`src/rtl/q_6_24_pkg.sv`:
```
// Shared types, legal code table and successor function for the sequence monitor.
package q_6_24_pkg;

  typedef enum logic [1:0] {
    ST_IDLE  = 2'b00,
    ST_ACQ   = 2'b01,
    ST_LOCK  = 2'b10,
    ST_FAULT = 2'b11
  } state_t;

  typedef enum logic [1:0] {
    EC_NONE    = 2'b00,
    EC_ILLEGAL = 2'b01,
    EC_SKIP    = 2'b10,
    EC_STALL   = 2'b11
  } err_code_t;

  localparam int NUM_PH = 6;

  localparam logic [2:0] C0 = 3'b000;
  localparam logic [2:0] C1 = 3'b001;
  localparam logic [2:0] C2 = 3'b011;
  localparam logic [2:0] C3 = 3'b111;
  localparam logic [2:0] C4 = 3'b110;
  localparam logic [2:0] C5 = 3'b100;

  // Index i holds the code decoded onto phase bit i.
  localparam logic [NUM_PH-1:0][2:0] LEGAL_CODES = {C5, C4, C3, C2, C1, C0};

  // Successor in the six-state ring; illegal codes map to 000 (never used
  // for checking because an illegal sample faults first).
  function automatic logic [2:0] next_code(input logic [2:0] c);
    case (c)
      C0:      next_code = C1;
      C1:      next_code = C2;
      C2:      next_code = C3;
      C3:      next_code = C4;
      C4:      next_code = C5;
      C5:      next_code = C0;
      default: next_code = C0;
    endcase
  endfunction

endpackage

```
`src/rtl/q_6_24_seq_monitor_if.sv`:
```
// Bus between the sequence counter side and the monitor.
interface q_6_24_seq_monitor_if #(parameter int CYC_W = 8);
  logic [2:0]       count;
  logic [5:0]       phase;
  logic             in_seq;
  logic             cyc_done;
  logic [CYC_W-1:0] cycles;
  logic             err;
  logic [1:0]       err_code;

  modport master (output count, input phase, in_seq, cyc_done, cycles, err, err_code);
  modport slave  (input count, output phase, in_seq, cyc_done, cycles, err, err_code);
endinterface

```
`src/rtl/q_6_24_seq_decode.sv`:
```
// Combinational decode of one 3-bit code: legality, one-hot phase, successor.
module q_6_24_seq_decode
  import q_6_24_pkg::*;
(
  input  logic [2:0]        code,
  output logic              legal,
  output logic [NUM_PH-1:0] onehot,
  output logic [2:0]        succ
);

  // One comparator per legal code; codes are distinct so at most one bit fires.
  for (genvar i = 0; i < NUM_PH; i++) begin : g_ph
    assign onehot[i] = (code == LEGAL_CODES[i]);
  end

  assign legal = |onehot;
  assign succ  = next_code(code);

endmodule

```
`src/rtl/q_6_24_seq_monitor.sv`:
```
// Checker for the six-state sequence counter: lock FSM, phase decode,
// round counter and sticky first-fault capture.
module q_6_24_seq_monitor
  import q_6_24_pkg::*;
#(
  parameter int CYC_W = 8
) (
  input  logic                 clk,
  input  logic                 rst,
  q_6_24_seq_monitor_if.slave  bus
);

  state_t            state, state_n;
  err_code_t         fault_n, err_code_q;
  logic [2:0]        prev, prev_succ;
  logic              legal;
  logic [NUM_PH-1:0] onehot, phase_n, phase_q;
  logic [2:0]        succ;
  logic              round_n, cyc_done_q;
  logic [CYC_W-1:0]  cycles_q;
  logic              is_succ, is_zero, is_hold;

  q_6_24_seq_decode u_dec (
    .code   (bus.count),
    .legal  (legal),
    .onehot (onehot),
    .succ   (succ)
  );

  // prev_succ is the successor of prev, registered alongside it so the
  // comparison is a plain equality against the current sample.
  assign is_succ = (bus.count == prev_succ);
  assign is_zero = (bus.count == C0);
  assign is_hold = (bus.count == prev);

  // State register; reset wins over every transition, FAULT included.
  always_ff @(posedge clk) begin
    if (rst) state <= ST_IDLE;
    else     state <= state_n;
  end

  // Next state and fault classification (ILLEGAL > STALL > SKIP).
  always_comb begin
    state_n = state;
    fault_n = EC_NONE;
    case (state)
      ST_IDLE: begin
        if (legal) state_n = ST_ACQ;
        else begin
          state_n = ST_FAULT;
          fault_n = EC_ILLEGAL;
        end
      end
      ST_ACQ, ST_LOCK: begin
        if (!legal) begin
          state_n = ST_FAULT;
          fault_n = EC_ILLEGAL;
        end else if (is_succ) begin
          state_n = ST_LOCK;
        end else if (is_zero) begin
          // Upstream held in or re-entering reset: re-acquire quietly.
          state_n = ST_ACQ;
        end else if (is_hold) begin
          state_n = ST_FAULT;
          fault_n = EC_STALL;
        end else begin
          state_n = ST_FAULT;
          fault_n = EC_SKIP;
        end
      end
      default: state_n = ST_FAULT;
    endcase
  end

  // Output decode: phase of the current sample and the round-complete strobe.
  always_comb begin
    phase_n = '0;
    if (state_n == ST_ACQ || state_n == ST_LOCK) phase_n = onehot;
    round_n = (state == ST_LOCK) && (state_n == ST_LOCK) && (prev == C5);
  end

  // Datapath registers: sample history, phase, round counter, first fault.
  always_ff @(posedge clk) begin
    if (rst) begin
      prev       <= C0;
      prev_succ  <= C1;
      phase_q    <= '0;
      cyc_done_q <= 1'b0;
      cycles_q   <= '0;
      err_code_q <= EC_NONE;
    end else begin
      prev       <= bus.count;
      prev_succ  <= succ;
      phase_q    <= phase_n;
      cyc_done_q <= round_n;
      if (round_n) cycles_q <= cycles_q + 1'b1;
      if (state != ST_FAULT && state_n == ST_FAULT) err_code_q <= fault_n;
    end
  end

  assign bus.phase    = phase_q;
  assign bus.in_seq   = (state == ST_LOCK);
  assign bus.cyc_done = cyc_done_q;
  assign bus.cycles   = cycles_q;
  assign bus.err      = (state == ST_FAULT);
  assign bus.err_code = err_code_q;

endmodule

```
`src/flat_wrapper.sv`:
```
// flat-port wrapper written by rule: the top's interface ports become plain ports
module q_6_24_seq_monitor_flat import q_6_24_pkg::*;
#(
  parameter int CYC_W = 8
)
  (clk, rst, bus_count, bus_phase, bus_in_seq, bus_cyc_done, bus_cycles, bus_err, bus_err_code);
  q_6_24_seq_monitor_if #(.CYC_W(CYC_W)) bus_i ();
  input  logic clk;
  input  logic rst;
  input wire logic [$bits(bus_i.count)-1:0] bus_count;
  output wire logic [$bits(bus_i.phase)-1:0] bus_phase;
  output wire logic [$bits(bus_i.in_seq)-1:0] bus_in_seq;
  output wire logic [$bits(bus_i.cyc_done)-1:0] bus_cyc_done;
  output wire logic [$bits(bus_i.cycles)-1:0] bus_cycles;
  output wire logic [$bits(bus_i.err)-1:0] bus_err;
  output wire logic [$bits(bus_i.err_code)-1:0] bus_err_code;
  assign bus_i.count = bus_count;
  assign bus_phase = bus_i.phase;
  assign bus_in_seq = bus_i.in_seq;
  assign bus_cyc_done = bus_i.cyc_done;
  assign bus_cycles = bus_i.cycles;
  assign bus_err = bus_i.err;
  assign bus_err_code = bus_i.err_code;
  q_6_24_seq_monitor #(.CYC_W(CYC_W)) u_core (.clk(clk), .rst(rst), .bus(bus_i));
endmodule
```
`config.mk`:
```
export PLATFORM = asap7
export DESIGN_NAME = q_6_24_seq_monitor_flat
export DESIGN_NICKNAME = d
export VERILOG_FILES = /design/src/rtl/q_6_24_pkg.sv /design/src/rtl/q_6_24_seq_monitor_if.sv /design/src/rtl/q_6_24_seq_decode.sv /design/src/rtl/q_6_24_seq_monitor.sv /design/src/flat_wrapper.sv
export SDC_FILE = /design/constraint.sdc
export NUM_CORES = 1
export LEC_CHECK = 0
export ABC_CLOCK_PERIOD_IN_PS = 630
export BUFFER_PORTS_ARGS = -buffer_cell BUFx2_ASAP7_75t_R
export CAP_MARGIN = 20
export CORE_MARGIN = 3
export CORE_UTILIZATION = 62
export CORNER = TC
export CTS_BUF_LIST = BUFx8_ASAP7_75t_R
export CTS_CLUSTER_SIZE = 20
export DETAILED_ROUTE_END_ITERATION = 10
export GPL_TIMING_DRIVEN = 0
export PLACE_DENSITY = 0.88
export SYNTH_ARGS = -nofsm -noshare
export SYNTH_HDL_FRONTEND = slang
export SYNTH_SLANG_ARGS = --single-unit
```
`constraint.sdc`:
```
# times in ps, capacitances in fF
create_clock -name clk -period 630 [get_ports clk]
set_input_delay 0 -clock clk [delete_from_list [all_inputs] [get_ports clk]]
set_output_delay 0 -clock clk [all_outputs]
set_load 10 [all_outputs]
```
==> qor.txt, run 1 <==
====================================================================================
Period utilisation layout                                                      0.402
RSZ-0062 raised after global routing                                              no
Fraction of final layout cells sized beyond drive strength 1                   0.418
Clk buf depth                                                                      2
Post-cts hold buffer count                                                         4
Wire length of the first global-routing pass                                  537 µm
VDD IR-drop max                                                              3.36 mV
Layout Area Growth over Synthesis                                              20.3%
Share of flip-flops with an asynchronous set or reset after synthesis              0
Post-detailed-placement half-perimeter wirelength                             275 µm
Global router's overall resource usage                                        0.0326
Fin Clk Skew                                                                 2.51 ps
CTS H-tree lvls                                                                    1
Final setup violation count                                                        0
Start of the worst register-to-register path                            u_core.state[1]
Cell taking the most area after synthesis                                   DFFHQNx1
Final hold violation count                                                         0
Die H                                                                        11.4 µm
Number of nets still failing antenna checks after routing                          0
Final weighted congestion in routability-driven placement                      0.467
Filler Cell Count                                                                134
TritonCTS clock tree                                                            done
Number of global-route vias before repair                                       1151
Initial Utilization                                                            0.656
Wire length reported by the detailed router                                   351 µm
Clock latency on the worst-skew pair                                           46 ps
1st-iter DRT viols                                                                22
Relative slew margins                                                          0.833
Register-to-register setup slack                                              376 ps
Transition time at the pin with the least slew margin                        53.4 ps
Post-CTS sizing                                                                    0
Commonest cells in the synthesized netlist                              25 x DFFHQNx1, 22 x INVx1, 11 x AND2x2
Dominant synthesized flop cell                                              DFFHQNx1
Result of the run                                                          completed
Average wire per cell in the routed design                                   1.73 µm
Most repeated cell in the gate-level netlist after synthesis                DFFHQNx1
Number of nets in the synthesized netlist                                        139
Sinks on Clock Net                                                                25
Maximum number of pins on one net before global-route repair                      15
CP Launch Type                                                              register
Std-Cell Core Area                                                          27.4 µm²
Residual overflow from global routing                                              0
Yosys warns                                                                        1
Mean Syn Cell Area                                                         0.134 µm²
Share of synthesized area occupied by flip-flops and latches                   0.405
Worst reg2reg path endpoint                                             u_core.bus.cycles[3]
Largest fanout of any net on the critical path                                     9
Worst Hold Class                                                        input port to register
Setup Crit Path Kind                                                    register to register
Number of I/O port buffers                                                        23
Leakage Power                                                                19.0 nW
Time the final worst path needs with I/O delays and setup                     254 ps
Destination of the worst hold path                                      u_core.state[1]
NumNets Final                                                                    171
TritonCTS buffer count                                                             3
Endpoint arrival time on the critical path                                    288 ps
Final core area utilization                                                    0.789
Clock transition at path regs                                                  18 ps
Via total after detailed routing                                                1266
Power density over the cells                                             4770 nW/µm²
Post-route DRC violation count                                                     0
Postcts setup bufs                                                                 0
First-pass iteration count of the detailed router                                  2
Root buffer selected by CTS                                                    BUFx8
Number of rows in the core area                                                   19
Beginning of the worst hold path                                                 rst
Post-synthesis cell type count                                                    33
Final Max Slew Viols                                                               0
#FFs+latches synth                                                                25
Cell depth of the worst min-delay path                                             4
Ports placed on the boundary                                                      24
N_diodes                                                                           0
Data required time of the critical path                                       664 ps
Post-Route Setup TNS                                                            0 ps
Horizontal extent of the die                                                 11.4 µm
Cells after synthesis                                                            134
Area of the die                                                              130 µm²
Element type at the critical path end                                       register
Vias per inst                                                                   6.24
Summed instance area of the synthesized netlist                             18.0 µm²
Register-to-Register Path Depth                                                    6
Timing-limited maximum frequency                                            3.94 GHz
Area share of the leading cell type in the synthesized netlist                 0.405
Max cap viols                                                                      0
Cell types occupying the most area after synthesis                      DFFHQNx1 41%, AND2x2 5.3%, INVx1 5.3%, XOR2x2 5.3%, XNOR2x1 3.9%
====================================================================================
## placed cells by master (no fill, tap or decap), types with 4 or more instances in the layout
master / Yosys / routed
NAND2x1: 7 / 7
AND4x1: 5 / 5
BUFx2: 1 / 28
XOR2x2: 6 / 6
INVx1: 22 / 22
DFFHQNx1: 25 / 25
AO21x1: 7 / 7
AND2x2: 11 / 11
OA21x2: 4 / 4
OR4x1: 4 / 4
BUFx6f: 4 / 4
XNOR2x1: 4 / 4
OAI21x1: 4 / 4
AND3x1: 4 / 4
## metal layers
| metal | track usage | wire (µm) |
|---|---|---|
| M3 | 0.0678 | 175 |
| M7 | 0 | 0 |
| M6 | 0 | 0 |
| M2 | 0.0593 | 106 |
| M5 | 0.0159 | 26 |
| M4 | 0.0158 | 42 |
## registers in the layout, summed over array words and instances (netlist names)
signal               flops
u_core.bus.cycles        8
u_core.prev_succ         3
u_core.bus.err_code      2
u_core.prev              3
u_core.state             2
u_core.bus.phase         6
u_core.bus.cyc_done      1
## layout make-up
cell class	count	area, µm²	area share
Multi-Input combinational cell	80	8.89	0.411
Sequential cell	25	7.29	0.337
Timing Repair Buffer	27	1.97	0.0909
Tap cell	38	1.11	0.0512
Inverter	23	1.04	0.0478
Buffer	6	0.773	0.0357
Clock buffer	3	0.525	0.0242
Clock inverter	1	0.0583	0.00269
## where the power goes
group	switching (mW)	internal (mW)	total [mW]	leakage, nW
Clock	0.0146	0.0167	0.0313	0.767
Combinational	0.0126	0.00960	0.0222	12.7
Sequential	0.000982	0.0487	0.0497	5.56
## cells by family after synthesis
| family | count (synthesis) | synth area share |
|---|---|---|
| buf+inv | 29 | 0.100 |
| compound gates | 24 | 0.147 |
| simple gates | 46 | 0.255 |
| flops | 25 | 0.405 |
| xor+xnor | 10 | 0.0924 |
## through the flow
stage | power (mW) | std cells | worst slack, ps | area, µm² | hold slack [ps]
after CTS | 0.103 | 203 | 379 | 21.7 | 2.73
after floorplan | 0.0696 | 134 | 386 | 18.0 | -4.31
after global placement | 0.0727 | 195 | 377 | 20.8 | 21.6
after global routing | 0.105 | 203 | 373 | 21.7 | 4.31
final | 0.103 | 203 | 376 | 21.7 | 1.91
after detailed placement | 0.0731 | 195 | 377 | 20.8 | 21.2
## worst max-delay path: stages (launching register included)
cell and delay (ps):
DFFHQNx1 54, BUFx6f 25, XNOR2x1 25, AO21x2 33, OR3x2 49, OR3x1 38, AOI21x1 14
## worst max path at each step
stage	startpoint	to	cells after the start
CTS	u_core.state[1]	u_core.bus.cycles[3]	6
global route	u_core.state[1]	u_core.bus.cycles[3]	6
floorplan	u_core.state[1]	u_core.bus.cycles[3]	6
detailed placement	u_core.state[0]	u_core.bus.cycles[3]	6
global placement	u_core.state[0]	u_core.bus.cycles[3]	6
finish	u_core.state[1]	u_core.bus.cycles[3]	6
(Power assumes the default switching activity.)
==> inputs of run 2 (changes only) <==
- ABC_CLOCK_PERIOD_IN_PS: 630 -> 240
- CORE_UTILIZATION: 62 -> 58
- PLACE_DENSITY: 0.88 -> 0.83
- clock period: 630 -> 240 ps (I/O delays scaled with it)
==> run 2 against run 1 <==
  * The run now ends with negative setup slack unresolved
  * Utilization rose by 0.15 points
  * Global-route usage down 0.10 points
  * Highest routed layer unchanged
  * Largest power group unchanged
  * Power increased to 2.6 times the previous value
  * Final cell count rose by 3.9%
  * Clock skew is 0.39 ps lower
  * Via count up 0.95%
==> qor.txt, run 2 (same netlist as run 1, synthesis figures left out) <==
==================================================================================
Result of the run                                                     finished with violations
Failing checks                                                        negative setup slack
Final setup violation count                                                      2
Ports placed on the boundary                                                    24
Number of I/O port buffers                                                      23
Delay-heaviest family, CP                                             simple AND/OR/NAND/NOR gates
Number of rows in the core area                                                 19
Clock transition at path regs                                                17 ps
Largest fanout of any net on the critical path                                   6
Post-detailed-placement half-perimeter wirelength                           269 µm
Initial Utilization                                                          0.637
Pre-CTS setup slack                                                       -14.2 ps
Die H                                                                      11.6 µm
Global router's overall resource usage                                      0.0316
Sinks on Clock Net                                                              25
Filler Cell Count                                                              141
Flip-flop count of the largest register, all copies and words added              8
TritonCTS clock tree                                                          done
PnR worst setup slack                                                     -3.66 ps
Top library cells by usage in the layout, fill and taps aside         28 x BUFx2, 25 x DFFHQNx1, 22 x INVx1, 11 x AND2x2, 8 x BUFx3
Time the final worst path needs with I/O delays and setup                   244 ps
Area of the die                                                            134 µm²
Setup Crit Path Kind                                                  register to register
Wire length reported by the detailed router                                 350 µm
Layout Area Growth over Synthesis                                            24.2%
Fin Clk Skew                                                               2.12 ps
NumNets Final                                                                  179
Transition time at the pin with the least slew margin                      54.0 ps
First-pass iteration count of the detailed router                                3
Final weighted congestion in routability-driven placement                    0.494
CP Launch Type                                                            register
Data required time of the critical path                                     273 ps
Number of nets still failing antenna checks after routing                        0
Power density over the cells                                          12200 nW/µm²
Leakage Power                                                              20.3 nW
Relative slew margins                                                        0.831
Number of global-route vias before repair                                     1209
Period utilisation layout                                                     1.02
Fraction of final layout cells sized beyond drive strength 1                 0.445
Root buffer selected by CTS                                                  BUFx8
Element type at the critical path end                                     register
Horizontal extent of the die                                               11.6 µm
Final Max Slew Viols                                                             0
Vias per inst                                                                 6.06
Endpoint arrival time on the critical path                                  277 ps
Clk buf depth                                                                    2
Average wire per cell in the routed design                                 1.66 µm
TritonCTS buffer count                                                           3
VDD IR-drop max                                                            7.50 mV
Worst stage delay on the critical path                                       54 ps
Area of the multi-input gates                                             8.89 µm²
N_diodes                                                                         0
Worst hold slack                                                           2.29 ps
Post-Route Setup TNS                                                      -4.91 ps
RSZ-0062 raised after global routing                                           yes
Final hold violation count                                                       0
Timing-limited maximum frequency                                          4.10 GHz
CTS H-tree lvls                                                                  1
Cell with the largest stage delay on the worst path                       DFFHQNx1
Max cap viols                                                                    0
Cell-by-cell trace of the critical path                               BUFx6f -> XNOR2x1 -> AO21x2 -> OR3x2 -> OR3x1 -> AOI21x1
Worst Hold Class                                                      input port to register
Residual overflow from global routing                                            0
Final core area utilization                                                  0.791
Critical path buffers and inverters                                              1
Most common library cell in the layout ignoring fill and taps                BUFx2
Std-Cell Core Area                                                        28.3 µm²
Via total after detailed routing                                              1278
1st-iter DRT viols                                                              27
Post-route DRC violation count                                                   0
Total area of sequential cells                                            7.29 µm²
Maximum number of pins on one net before global-route repair                    14
Wire length of the first global-routing pass                                560 µm
Clock latency on the worst-skew pair                                         46 ps
==================================================================================
run 2: changes by cell type in the layout (fill, tap and decap cells not counted), sizes merged:
cell	delta
BUF	+8
run 2: worst paths after layout:
path / startpoint / end / slack, ps / cells after the start
setup / recovery: u_core.state[1] / u_core.bus.cycles[3] / -4 / 6
hold / removal: rst / u_core.bus.cycles[1] / 2 / 4
setup reg to reg: u_core.state[1] / u_core.bus.cycles[3] / -4 / 6
hold reg to reg: u_core.bus.cycles[3] / u_core.bus.cycles[3] / 57 / 1
run 2: final cells by class:
cell class	instances	area share
Clock inverter	1	0.00196
Buffer	6	0.0346
Sequential cell	25	0.326
Timing Repair Buffer	35	0.119
Inverter	23	0.0470
Multi-Input combinational cell	80	0.398
Tap cell	38	0.0496
Clock buffer	3	0.0235
run 2: power by group:
| group | leakage (nW) | total (mW) | internal [mW] | switching (mW) |
|---|---|---|---|---|
| Clock | 0.742 | 0.0805 | 0.0435 | 0.0370 |
| Combinational | 14.0 | 0.0610 | 0.0271 | 0.0339 |
| Sequential | 5.56 | 0.131 | 0.128 | 0.00260 |
run 2: worst register-to-register path: cells and delay by family (launching register included):
family | cells | stage delay (ps)
flip-flops | 1 | 54
AND/OR/NAND/NOR | 2 | 86
buffers and inverters | 1 | 23
XOR/XNOR | 1 | 23
AO/OA/AOI/OAI | 2 | 46
run 2: routing by layer:
| layer | GRT usage | vias to the layer above | wire length [µm] | part of all wire |
|---|---|---|---|---|
| M5 | 0.0113 | 0 | 18 | 0.051 |
| M7 | 0 | - | 0 | 0 |
| M3 | 0.0668 | 72 | 179 | 0.51 |
| M1 | - | 514 | - | - |
| M4 | 0.0132 | 21 | 29 | 0.083 |
| M2 | 0.0615 | 671 | 123 | 0.35 |
| M6 | 0 | 0 | 0 | 0 |
run 2: through the flow:
stage / std cells / total power, mW / area (µm²)
finish: 211 / 0.272 / 22.4
floorplan: 134 / 0.183 / 18.0
global placement: 195 / 0.191 / 20.8
detailed placement: 195 / 0.192 / 20.8
global route: 211 / 0.279 / 22.4
CTS: 208 / 0.274 / 22.1
run 2: what timing repair did:
item	in CTS	in global routing
resized for setup	1	0
hold buffers	4	0
hold endpoints to repair	10	0
pin swaps	5	5
endpoints found under the setup margin	6	7
setup buffers	5	3
